**config.mk**
```make
export PLATFORM = asap7
export DESIGN_NAME = fetch_queue_flat
export DESIGN_NICKNAME = d
export VERILOG_FILES = /design/src/rtl/fetch_queue_if.sv /design/src/rtl/fetch_queue.sv /design/src/flat_wrapper.sv
export SDC_FILE = /design/constraint.sdc
export NUM_CORES = 1
export LEC_CHECK = 0
export BUFFER_PORTS_ARGS = -buffer_cell BUFx2_ASAP7_75t_R
export CORE_ASPECT_RATIO = 1.5
export CORE_MARGIN = 1
export CORE_UTILIZATION = 37
export CORNER = BC
export DETAILED_ROUTE_END_ITERATION = 10
export SLEW_MARGIN = 20
export SYNTH_ARGS = -nofsm -noshare
export SYNTH_HDL_FRONTEND = slang
export SYNTH_SLANG_ARGS = --single-unit
```
**constraint.sdc**
```tcl
# times in ps, capacitances in fF
create_clock -name clk -period 230 [get_ports clk]
set_input_delay 11.5 -clock clk [delete_from_list [all_inputs] [get_ports clk]]
set_output_delay 11.5 -clock clk [all_outputs]
set_load 5 [all_outputs]
```
**src/rtl/fetch_queue_if.sv**
```systemverilog
// Fetch-stage bundle: instruction-memory port, branch redirect, and decode-side valid/ready head.
// master = fetch_queue side, slave = memory/decode/branch side.
interface fetch_queue_if #(
    parameter int ADDR_W  = 64,
    parameter int INSTR_W = 32,
    parameter int CNT_W   = 3
);
    logic [ADDR_W-1:0]  imem_addr;
    logic               imem_req;
    logic [INSTR_W-1:0] imem_instr;
    logic               redirect_valid;
    logic [ADDR_W-1:0]  redirect_target;
    logic               out_valid;
    logic               out_ready;
    logic [INSTR_W-1:0] out_instr;
    logic [ADDR_W-1:0]  out_pc;
    logic [CNT_W-1:0]   count;

    modport master (
        output imem_addr, imem_req, out_valid, out_instr, out_pc, count,
        input  imem_instr, redirect_valid, redirect_target, out_ready
    );

    modport slave (
        input  imem_addr, imem_req, out_valid, out_instr, out_pc, count,
        output imem_instr, redirect_valid, redirect_target, out_ready
    );
endinterface

```
**src/rtl/fetch_queue.sv**
```systemverilog
// PC owner plus DEPTH-entry {pc, instr} FIFO feeding decode; a fetch is visible to decode after its edge.
// Backpressure: fetch stalls when full unless the head pops that cycle; redirect flushes and costs 2 cycles.
module fetch_queue #(
    parameter int                ADDR_W   = 64,
    parameter int                INSTR_W  = 32,
    parameter int                DEPTH    = 4,
    parameter logic [ADDR_W-1:0] RESET_PC = '0
) (
    input  logic          clk,
    input  logic          reset,
    fetch_queue_if.master bus
);
    localparam int PTR_W = $clog2(DEPTH);
    localparam int CNT_W = $clog2(DEPTH + 1);
    localparam logic [CNT_W-1:0] FULL = CNT_W'(DEPTH);

    logic [ADDR_W-1:0]  pc;
    logic [ADDR_W-1:0]  pc_mem    [DEPTH];
    logic [INSTR_W-1:0] instr_mem [DEPTH];
    logic [PTR_W-1:0]   rd_ptr;
    logic [PTR_W-1:0]   wr_ptr;
    logic [CNT_W-1:0]   cnt;
    logic               valid;
    logic               pop;
    logic               push;

    assign valid = (cnt != '0);
    assign pop   = valid & bus.out_ready;
    // A pop frees a slot in the same cycle, so a full queue keeps streaming.
    assign push  = !reset & !bus.redirect_valid & ((cnt < FULL) | pop);

    assign bus.imem_addr = pc;
    assign bus.imem_req  = push;
    assign bus.out_valid = valid;
    assign bus.out_pc    = valid ? pc_mem[rd_ptr]    : '0;
    assign bus.out_instr = valid ? instr_mem[rd_ptr] : '0;
    assign bus.count     = cnt;

    always_ff @(posedge clk) begin
        if (reset) begin
            pc     <= RESET_PC;
            rd_ptr <= '0;
            wr_ptr <= '0;
            cnt    <= '0;
        end else if (bus.redirect_valid) begin
            pc     <= {bus.redirect_target[ADDR_W-1:2], 2'b00};
            rd_ptr <= '0;
            wr_ptr <= '0;
            cnt    <= '0;
        end else begin
            if (push) begin
                pc     <= pc + ADDR_W'(4);
                wr_ptr <= wr_ptr + PTR_W'(1);
            end
            if (pop) begin
                rd_ptr <= rd_ptr + PTR_W'(1);
            end
            cnt <= cnt + CNT_W'(push) - CNT_W'(pop);
        end
    end

    // Storage needs no reset: count gates every read.
    always_ff @(posedge clk) begin
        if (push) begin
            pc_mem[wr_ptr]    <= pc;
            instr_mem[wr_ptr] <= bus.imem_instr;
        end
    end
endmodule
```
**src/flat_wrapper.sv**
```systemverilog
// flat-port wrapper written by rule: the top's interface ports become plain ports
module fetch_queue_flat 
#(
    parameter int                ADDR_W   = 64,
    parameter int                INSTR_W  = 32,
    parameter int                DEPTH    = 4,
    parameter logic [ADDR_W-1:0] RESET_PC = '0
)
  (clk, reset, bus_imem_addr, bus_imem_req, bus_out_valid, bus_out_instr, bus_out_pc, bus_count, bus_imem_instr, bus_redirect_valid, bus_redirect_target, bus_out_ready);
  fetch_queue_if #(.ADDR_W(ADDR_W), .INSTR_W(INSTR_W)) bus_i ();
  input  logic clk;
  input  logic reset;
  output wire logic [$bits(bus_i.imem_addr)-1:0] bus_imem_addr;
  output wire logic [$bits(bus_i.imem_req)-1:0] bus_imem_req;
  output wire logic [$bits(bus_i.out_valid)-1:0] bus_out_valid;
  output wire logic [$bits(bus_i.out_instr)-1:0] bus_out_instr;
  output wire logic [$bits(bus_i.out_pc)-1:0] bus_out_pc;
  output wire logic [$bits(bus_i.count)-1:0] bus_count;
  input wire logic [$bits(bus_i.imem_instr)-1:0] bus_imem_instr;
  input wire logic [$bits(bus_i.redirect_valid)-1:0] bus_redirect_valid;
  input wire logic [$bits(bus_i.redirect_target)-1:0] bus_redirect_target;
  input wire logic [$bits(bus_i.out_ready)-1:0] bus_out_ready;
  assign bus_imem_addr = bus_i.imem_addr;
  assign bus_imem_req = bus_i.imem_req;
  assign bus_out_valid = bus_i.out_valid;
  assign bus_out_instr = bus_i.out_instr;
  assign bus_out_pc = bus_i.out_pc;
  assign bus_count = bus_i.count;
  assign bus_i.imem_instr = bus_imem_instr;
  assign bus_i.redirect_valid = bus_redirect_valid;
  assign bus_i.redirect_target = bus_redirect_target;
  assign bus_i.out_ready = bus_out_ready;
  fetch_queue #(.ADDR_W(ADDR_W), .INSTR_W(INSTR_W), .DEPTH(DEPTH), .RESET_PC(RESET_PC)) u_core (.clk(clk), .reset(reset), .bus(bus_i));
endmodule
```
# Yosys cells after proc, flatten, opt, wreduce, memory -nomap -nowiden
# Memories as Yosys holds them, arrays and structs flattened. A register that Yosys moved wholly into a read port is not among the register bits.
# Cells that the tools add are included.
# Widths: inputs -> output; s select.
[totals]
output_inout_bits = 165
mem_bits_rw = 384
memories = 2
reg_bits = 71
inputBits = 100
elab_cells = 32
[memory_table]
columns = ["memory", "depth", "word_bits", "rd", "rd_ports_with_merged_regs", "write_ports", "line", "rtl"]
rows = [
  ["u_core.pc_mem", 4, 64, 1, 1, 1, "fetch_queue.sv:18", "logic [ADDR_W-1:0] pc_mem [DEPTH];"],
  ["u_core.instr_mem", 4, 32, 1, 1, 1, "fetch_queue.sv:19", "logic [INSTR_W-1:0] instr_mem [DEPTH];"],
]
[classes]
n_lt_le_gt_ge = 1
reduce_logical = 5
bitwise = 4
n_addsub = 5
muxes = 10
[ops]
columns = ["cell", "count"]
rows = [
  ["$mux 64", 3],
  ["$add 64x3->64 const B", 1],
  ["$mux 32", 1],
  ["$mux 2", 4],
  ["$add 2x1->2 const B", 2],
  ["$add 3x1->3", 1],
  ["$and 1x1->1", 3],
  ["$lt 3x3->1 const B", 1],
  ["$reduce_bool 3->1", 1],
  ["$sub 3x1->3", 1],
  ["$logic_not 1->1", 2],
  ["$mux 1", 2],
  ["$reduce_bool 2->1", 1],
  ["$reduce_or 2->1", 1],
  ["$or 1x1->1", 1],
]

# Longest topological paths before layout
# Gate-level depths: netlist of run 1.
[depth]
ltp_word = 6
ltp_mapped = 11
ltp_nobuf = 9

# Least setup slack after synthesis of run 1
# No wires, ideal clock.
[synth_timing]
path_kind = "register -> register"
from = "reg u_core.pc[17], in the netlist u_core.bus.imem_addr[17]"
to = "reg u_core.pc[57], in the netlist u_core.bus.imem_addr[57]"
required_ps = 214.6
path_slack_ps = -28.8
setup_ps = 15.4
arrival_time_ps = 243.5
period_less_slack_ps = 258.8
path_stages_with_launch = 9
n_path_buf = 2
cell_sequence = "DFFHQNx1 > BUFx4f > OR4x2 > OR4x1 > OR3x1 > BUFx6f > OR5x1 > NAND3x1 > AND4x2"
[synth_between]
elab_chain_cells = 3
[synth_lines]
columns = ["element", "line", "rtl"]
rows = [
  ["start, declared", "fetch_queue.sv:17", "logic [ADDR_W-1:0] pc;"],
  ["start signal, assigned", "fetch_queue.sv:46", "pc <= {bus.redirect_target[ADDR_W-1:2], 2'b00};"],
  ["start signal, assigned", "fetch_queue.sv:52", "pc <= pc + ADDR_W'(4);"],
  ["$add 64x3->64", "fetch_queue.sv:52", ""],
  ["$mux 64", "fetch_queue.sv:51", "if (push) begin"],
  ["$mux 64", "fetch_queue.sv:45", "end else if (bus.redirect_valid) begin"],
]
# No other way between the ends. The select of a mux whose other input is x is not followed.
# A chain may end at the register's enable or synchronous reset.

==> results of run 1 <==
[routing by layer]
metal | GRT usage, % | vias to the layer above | part of all wire [%] | routed length [um]
M7 | 0 | - | 0 | 0
M6 | 0 | 0 | 0 | 0
M5 | 1.63 | 0 | 2.1 | 185
M4 | 2.55 | 163 | 9.1 | 790
M3 | 23.6 | 1335 | 53 | 4640
M2 | 21.6 | 14100 | 35 | 3090
M1 | - | 9887 | - | -
[final cells by class]
cell class                      count  area (sq um)  share of cell area [%]
Multi-Input combinational cell   1634           161                    40.9
Sequential cell                   447           130                    33.2
Timing Repair Buffer              871          72.1                    18.3
Inverter                          265          11.7                    2.97
Clock buffer                       32          9.30                    2.37
Tap cell                          266          7.76                    1.97
Clock inverter                     10         0.919                   0.234
Tie cell                            4         0.175                  0.0445
[per-stage QoR]
stage	worst slack, ps	power [mW]	setup TNS [ps]	cell area [sq um]	hold WS [ps]
after global placement	-7.93	5.44	-21.3	347	29.2
after detailed placement	-8.49	5.46	-19.7	347	28.9
after floorplan	-18.7	5.19	-144	320	13.8
after CTS	-44.6	7.87	-3891	392	0.0967
after global routing	-51.3	8.04	-4661	393	1.38
final	-43.3	7.85	-3500	393	4.86
[path summary, 6_finish.rpt]
kind                                               start                  endpoint  slack [ps]  depth (start not counted)
worst min register to register   u_core.instr_mem[2][21]   u_core.instr_mem[2][21]          45                          2
worst min-delay path             bus_redirect_target[35]  u_core.bus.imem_addr[35]           5                          7
worst max-delay path                                flop         bus_out_instr[23]         -43                          6
worst max register to register  u_core.bus.imem_addr[21]  u_core.bus.imem_addr[47]         -12                          7
[kinds of logic after synthesis]
| kind of cell | Yosys count | share of synthesized area (%) |
|---|---|---|
| buffers and inverters | 503 | 9.19 |
| and+or+nand+nor | 806 | 22.7 |
| other | 1 | 0.0137 |
| DFF | 447 | 40.7 |
| adders and majority gates | 2 | 0.105 |
| xor gates and xnor gates | 16 | 0.806 |
| AOI/OAI and AO/OA | 810 | 26.5 |
[power by group]
part / switching (mW) / total [mW] / internal [mW]
clock network: 1.09 / 2.28 / 1.18
registers: 0.289 / 3.80 / 3.51
logic: 0.729 / 1.77 / 1.05
total: 2.11 / 7.85 / 5.74
[sequential cells by signal (all words and copies together), names as in the netlist, named ones only]
name	cells
u_core.pc_mem	248
u_core.wr_ptr	2
u_core.bus.count	3
u_core.bus.imem_addr	62
u_core.instr_mem	128
u_core.rd_ptr	2
[critical path: stages (launching register included)]
cell      delay (ps)
DFFHQNx3          56
BUFx6f            23
BUFx12f           22
NAND2x1           12
OA211x2           20
OA21x2            16
BUFx2             19
[timing repair]
| item | CTS | global route |
|---|---|---|
| pin swaps | 23 | 14 |
| hold buffers | 428 | 1 |
| endpoints found under the setup margin | 108 | 183 |
| setup buffers | 5 | 1 |
| gates resized for setup | 59 | 29 |
| cloned | 3 | 3 |
| hold endpoints to repair | 199 | 1 |
[placed cells by master, fill, tap and decap left out, types with 9 or more instances in the layout]
cell      instances
AND2x2           95
AND3x1           15
AO21x1          155
AO32x1           15
AOI21x1           9
BUFx12f          11
BUFx16f          22
BUFx2           682
BUFx3           125
BUFx6f           49
DFFHQNx1        445
INVx1           261
NAND2x1         452
NOR2x1           92
OA211x2         201
OA21x2          394
OAI21x1          18
OR2x2            18
OR3x1            41
OR4x1            41
OR5x1            22
XNOR2x2          14
==> flow_summary.json, run 1 <==
{
  "status": "finished with violations",
  "violations": "negative setup slack",
  "worst_pin_slew_ps": 130,
  "p_per_area_nw_per_um2": 20000,
  "drt_pass1_iterations": 4,
  "yosysSeqAreaShare_pct": 40.7,
  "io_buffers": 258,
  "synthFlopType": "DFFHQNx1",
  "max-vdd-ir-drop_mv": 6.18,
  "p_leak_nw": 282,
  "grt_pass1_wl_mm": 13.0,
  "ant_nets": 0,
  "rsz0062_at_grt": "yes",
  "grt_usage_pct": 10.3,
  "grt_pass1_vias": 23800,
  "setup_viol": 122,
  "initial_core_util_pct": 37.2,
  "critPathLaunchType": "flop",
  "stdcell_count": 3529,
  "num_vias": 25500,
  "finClkSkew_ps": 10.6,
  "hpwl_mm": 5.88,
  "diodes": 0,
  "die_w_um": 26.0,
  "drv_cap": 0,
  "cts_tree": "done",
  "yosys-top-cells-area": "DFFHQNx1, OA21x2, NAND2x1",
  "worst_slack_ps": -43.3,
  "fmax_ghz": 3.66,
  "htreeDepth": 1,
  "ys_types": 40,
  "fillers": 4265,
  "slew-limit-headroom_pct": 59.5,
  "grt_max_degree": 71,
  "cts.sinks": 447,
  "rows": 133,
  "clk_latency_ps": 77,
  "synth.ff_latch_count": 447,
  "timing.final.crit_share_pct": 119,
  "routed_via_density": 7.23,
  "drv_slew": 0,
  "synth_common_cells": "NAND2x1, DFFHQNx1, OA21x2",
  "cp.required_ps": 219,
  "min_path_type": "input pin to flop",
  "clockBufferDepth": 3,
  "core_area_sq_um": 861,
  "drt-total-wl_mm": 8.71,
  "fp.dieH_um": 38.0,
  "ioPinCount": 265,
  "cts_buffers": 23,
  "end_kind": "output port",
  "critical_path.max_fanout": 34,
  "min_period_ps": 273,
  "drc_errors": 0,
  "yosys.area.top_type": "DFFHQNx1",
  "async_reset_ff_share_pct": 0,
  "cts-root-buf": "BUFx8",
  "place_inst": 3046,
  "nNetsFinal": 3347,
  "final_util_pct": 45.7,
  "synth_area_per_cell_sq_um": 0.124,
  "synth.top_cell.area_share_pct": 40.7,
  "grt.overflow.total": 0,
  "yosysMostFrequentCell": "NAND2x1",
  "drt_iter0_drc": 502,
  "arrival_ps": 262,
  "synth_area_sq_um": 320,
  "gp_congestion": 0.577,
  "critical_path_class": "flop to output port",
  "synth_cells": 2585,
  "die_area_sq_um": 989,
  "path_clk_slew_ps": 19,
  "synth.yosys.warnings": 1,
  "final-hold-violation-count": 0,
  "wl_per_cell_um": 2.47,
  "drive_gt1_share_pct": 50.9,
  "syn_to_final_growth_pct": 22.8
}
Note: power is estimated with default switching activity, not from simulation.
==> run 2: changes to the inputs <==
RECOVER_POWER = 25   (was unset)
==> flow_summary.json, run 2 (synthesis gave the netlist of run 1 again) <==
{
  "drt-total-wl_mm": 8.71,
  "final-hold-violation-count": 0,
  "clockBufferDepth": 3,
  "internal-power_mw": 5.73,
  "routed_via_density": 7.23,
  "cts_buffers": 23,
  "path_clk_slew_ps": 20,
  "largest_reg_flops": 248,
  "fmax_ghz": 3.65,
  "drive_gt1_share_pct": 50.8,
  "worst_slack_ps": -44.3,
  "grt_pass1_wl_mm": 13.0,
  "layout_common_cells": "BUFx2, NAND2x1, DFFHQNx1, OA21x2, INVx1",
  "io_buffers": 258,
  "cts-root-buf": "BUFx8",
  "nNetsFinal": 3347,
  "critPathLaunchType": "flop",
  "critical_path_class": "flop to output port",
  "num_vias": 25500,
  "switching_share_pct": 26.9,
  "setup_viol": 343,
  "drv_slew": 0,
  "switchingPower_mw": 2.11,
  "worst_pin_slew_ps": 177,
  "min_period_ps": 274,
  "finClkSkew_ps": 10.8,
  "diodes": 0,
  "timing.final.crit_share_pct": 119,
  "hold_path_end": "u_core.bus.imem_addr[35]",
  "timing.rr.start": "u_core.bus.count[2]",
  "clk_latency_ps": 78,
  "slew-limit-headroom_pct": 44.7,
  "cts_tree": "done",
  "cts.sinks": 447,
  "syn_to_final_growth_pct": 22.6,
  "clock_power_share_pct": 29.0,
  "power_frac_comb_pct": 22.6,
  "min_path_type": "input pin to flop",
  "hpwl_mm": 5.88,
  "p_per_area_nw_per_um2": 20000,
  "arrival_ps": 263,
  "layout_commonest_cell": "BUFx2",
  "place_inst": 3046,
  "drt_pass1_iterations": 4,
  "p_leak_nw": 280,
  "die_w_um": 26.0,
  "seqPwrFrac_pct": 48.4,
  "ant_nets": 0,
  "initial_core_util_pct": 37.2,
  "drt_iter0_drc": 506,
  "finalPower_mw": 7.85,
  "register_area_sq_um": 130,
  "rsz0062_at_grt": "yes",
  "grt_pass1_vias": 23800,
  "status": "finished with violations",
  "wl_per_cell_um": 2.47,
  "final_util_pct": 45.6,
  "htreeDepth": 1,
  "fp.dieH_um": 38.0,
  "ioPinCount": 265,
  "regMostFlops": "u_core.pc_mem",
  "end_kind": "output port",
  "violations": "negative setup slack",
  "grt_max_degree": 71,
  "cp.required_ps": 219,
  "critical_path.max_fanout": 34,
  "rows": 133,
  "core_area_sq_um": 861,
  "die_area_sq_um": 989,
  "hp-start": "bus_redirect_target[35]",
  "drv_cap": 0,
  "whs_path_depth": 7,
  "reg2reg_slack_ps": -30,
  "grt_usage_pct": 10.3,
  "fillers": 4276,
  "rr_endpoint": "u_core.pc_mem[1][60]",
  "max-vdd-ir-drop_mv": 6.14,
  "multiInputGateArea_sq_um": 161,
  "stdcell_count": 3529,
  "drc_errors": 0,
  "grt.overflow.total": 0,
  "ff2ff_path_depth": 6,
  "gp_congestion": 0.577
}
run 2: changes by cell type in the layout (fill, tap and decap cells not counted):
cell	change
INVx1	+2
AND3x2	-1
BUFx6f	-4
AND3x1	+1
OR3x1	+2
INVx2	-2
OR3x4	-2
BUFx3	-22
BUFx2	+26
run 2: worst max-delay path, stage by stage, from the launching register on:
cell and delay (ps):
DFFHQNx3 56, BUFx6f 23, BUFx12f 22, NAND2x1 12
OA211x2 20, OA21x2 16, BUFx2 19
run 2: power groups by stage:
| stage | combinational, mW | sequential (mW) | clock [mW] |
|---|---|---|---|
| 5_1_grt | 1.85 | 3.82 | 2.37 |
| 3_5_place_dp | 1.56 | 3.90 | 0 |
| 6_report | 1.77 | 3.80 | 2.28 |
| 4_1_cts | 1.77 | 3.81 | 2.30 |
| 2_1_floorplan | 1.31 | 3.88 | 0 |
| 3_3_place_gp | 1.54 | 3.90 | 0 |
run 2: worst max-delay path by stage:
stage	from	to	slack [ps]	cells past startpoint
5_1_grt	flop	bus_out_instr[23]	-51	6
4_1_cts	flop	bus_out_instr[7]	-45	6
3_5_place_dp	u_core.bus.imem_addr[23]	u_core.bus.imem_addr[57]	-8	6
2_1_floorplan	u_core.bus.imem_addr[8]	u_core.bus.imem_addr[60]	-19	8
3_3_place_gp	u_core.bus.imem_addr[23]	u_core.bus.imem_addr[57]	-8	6
6_report	flop	bus_out_instr[23]	-44	6
run 2: layer usage:
layer	vias to the layer above	routed length, um	GRT usage, %	part of all wire [%]
M1	9887	-	-	-
M2	14100	3090	21.6	36
M3	1334	4640	23.6	53
M4	169	792	2.55	9.1
M5	0	187	1.63	2.1
M6	0	0	0	0
M7	-	0	0	0
run 2: area by class of cell:
cell class / count / area share (%)
sequential: 447 / 33.2
clock buffer: 32 / 2.37
inverter: 265 / 2.96
tap: 266 / 1.98
multi-input combinational: 1634 / 41.0
clock inverter: 10 / 0.234
timing repair buffer: 871 / 18.2
tie: 4 / 0.0446
run 2: metrics by stage:
stage,setup slack [ps],setup TNS (ps),cell area (sq um),hold WS [ps]
after floorplan,-18.7,-144,320,13.8
after global placement,-7.93,-21.3,347,29.2
after detailed placement,-8.49,-19.7,347,28.9
after CTS,-44.6,-3891,392,0.0967
after global routing,-51.3,-8905,392,1.38
final,-44.3,-6232,392,4.25
run 2: timing repair:
item,4_1_cts,5_1_grt
resized for setup,59,29
endpoints found under the setup margin,108,183
endpoints found under the hold margin,199,1
gates cloned,3,3
hold buffers,428,1
setup buffers,5,1
pin swaps,23,14
==> run 3: changes to the inputs <==
CAP_MARGIN = 20   (was unset)
SETUP_SLACK_MARGIN = 5.0   (was unset)
==> flow_summary.json, run 3 (synthesis gave the netlist of run 1 again) <==
{
  "drt-total-wl_mm": 9.57,
  "cts.sinks": 447,
  "grt_usage_pct": 10.7,
  "timing.final.crit_share_pct": 120,
  "crit_path_end": "bus_out_pc[46]",
  "core_area_sq_um": 861,
  "routed_via_density": 7.31,
  "timing.rr.start": "u_core.bus.imem_addr[17]",
  "pre_cts_ws_ps": -8.87,
  "cp_num_buf_inv": 4,
  "p_leak_nw": 336,
  "clk_latency_ps": 78,
  "rsz0062_at_grt": "yes",
  "grt.overflow.total": 0,
  "finClkSkew_ps": 9.19,
  "drv_cap": 0,
  "ant_nets": 0,
  "critPathLaunchType": "flop",
  "violations": "negative setup slack",
  "worst_slack_ps": -47.0,
  "fmax_ghz": 3.61,
  "layout_common_cells": "BUFx2, DFFHQNx1, NAND2x1, OA21x2, INVx1",
  "diodes": 0,
  "cp.depth": 7,
  "io_buffers": 258,
  "fin_hold_ws_ps": 3.50,
  "cts_tree": "done",
  "ioPinCount": 265,
  "place_inst": 3049,
  "critical_path.max_fanout": 7,
  "critical_path.top_delay_family": "buffers and inverters",
  "setup_viol": 108,
  "nNetsFinal": 3448,
  "initial_core_util_pct": 37.2,
  "crit_top_cell": "BUFx6f",
  "drc_errors": 0,
  "arrival_ps": 265,
  "path_clk_slew_ps": 18,
  "rows": 133,
  "die_area_sq_um": 989,
  "hpwl_mm": 5.80,
  "drt_pass1_iterations": 4,
  "cp_cell_sequence": "BUFx6f > BUFx16f > BUFx12f > NAND2x1 > OA211x2 > OA21x2 > BUFx6f",
  "regMostFlops": "u_core.pc_mem",
  "slowest_delay_ps": 57,
  "gp_congestion": 0.584,
  "min_period_ps": 277,
  "slew-limit-headroom_pct": 56.9,
  "wl_per_cell_um": 2.64,
  "syn_to_final_growth_pct": 31.9,
  "critical_path_class": "flop to output port",
  "num_vias": 26600,
  "cts-root-buf": "BUFx8",
  "cp.required_ps": 219,
  "layout_commonest_cell": "BUFx2",
  "largest_reg_flops": 248,
  "max-vdd-ir-drop_mv": 7.36,
  "final-hold-violation-count": 0,
  "worst_pin_slew_ps": 138,
  "htreeDepth": 1,
  "grt_pass1_wl_mm": 13.4,
  "reg2reg_slack_ps": -9,
  "rr_endpoint": "u_core.bus.imem_addr[49]",
  "die_w_um": 26.0,
  "fp.dieH_um": 38.0,
  "status": "finished with violations",
  "cts_buffers": 24,
  "drt_iter0_drc": 602,
  "grt_pass1_vias": 24100,
  "drv_slew": 0,
  "place_area_sq_um": 348,
  "grt_max_degree": 95,
  "end_kind": "output port",
  "p_per_area_nw_per_um2": 19100,
  "clockBufferDepth": 3,
  "min_path_type": "input pin to flop",
  "drive_gt1_share_pct": 53.3,
  "cp_slowest_cell": "DFFHQNx3",
  "stdcell_count": 3631,
  "ff2ff_path_depth": 7,
  "final_area_sq_um": 422
}
-- run 3: cell count changes in the layout (fill, tap and decap cells not counted), sizes merged --
cell and delta:
BUF +104, INV -6, AND3 +2, CKINVDC +1, OR3 +1
-- run 3: how the worst min path moves through the flow --
stage	from	to	cells after the start
finish	bus_redirect_target[54]	u_core.bus.imem_addr[54]	7
global route	bus_redirect_target[54]	u_core.bus.imem_addr[54]	7
CTS	bus_imem_instr[26]	u_core.instr_mem[1][26]	6
detailed placement	bus_redirect_target[37]	u_core.bus.imem_addr[37]	3
global placement	bus_redirect_target[37]	u_core.bus.imem_addr[37]	3
floorplan	bus_redirect_target[47]	u_core.bus.imem_addr[47]	2
-- run 3: power breakdown --
| part | leakage (nW) | internal, mW | switching, mW | total (mW) |
|---|---|---|---|---|
| clock | 10.7 | 1.28 | 1.11 | 2.39 |
| sequential | 70.6 | 3.51 | 0.303 | 3.82 |
| combinational | 255 | 1.10 | 0.744 | 1.84 |
| total | 336 | 5.89 | 2.16 | 8.05 |
-- run 3: final cells by class --
cell class	instances	area [sq um]
multi-input combinational	1637	163
tie	4	0.175
fill	4156	439
inverter	265	11.7
clock buffer	39	10.3
sequential	447	130
timing repair buffer	968	97.8
clock inverter	5	0.831
tap	266	7.76
-- run 3: through the flow --
step	TNS [ps]	util [%]	power, mW
after floorplan	-144	-	5.19
after CTS	-3869	47.5	8.00
final	-3625	49.0	8.05
after detailed placement	-39.3	40.4	5.46
after global placement	-18.5	40.4	5.44
after global routing	-4479	49.0	8.22
-- run 3: per-layer routing --
layer / up-vias / global-route usage [%] / wire, um
M1: 10100 / - / -
M2: 14700 / 23.5 / 3510
M3: 1591 / 23.8 / 4940
M4: 147 / 2.54 / 920
M5: 2 / 1.75 / 192
M6: 0 / 0 / 0
M7: - / 0 / 0
-- run 3: repair_timing --
action,in CTS,in global routing
resized for setup,357,178
hold endpoints to repair,199,2
hold buffers,413,2
cloned,35,23
pin swaps,76,98
setup buffers,32,38
setup endpoints to repair,123,291
-- run 3: worst register-to-register path: cells and delay by family (launching register included) --
kind | cells | stage delay, ps
compound gates | 1 | 15
xor+xnor | 1 | 21
buf+inv | 1 | 19
flops | 1 | 42
simple gates | 4 | 130
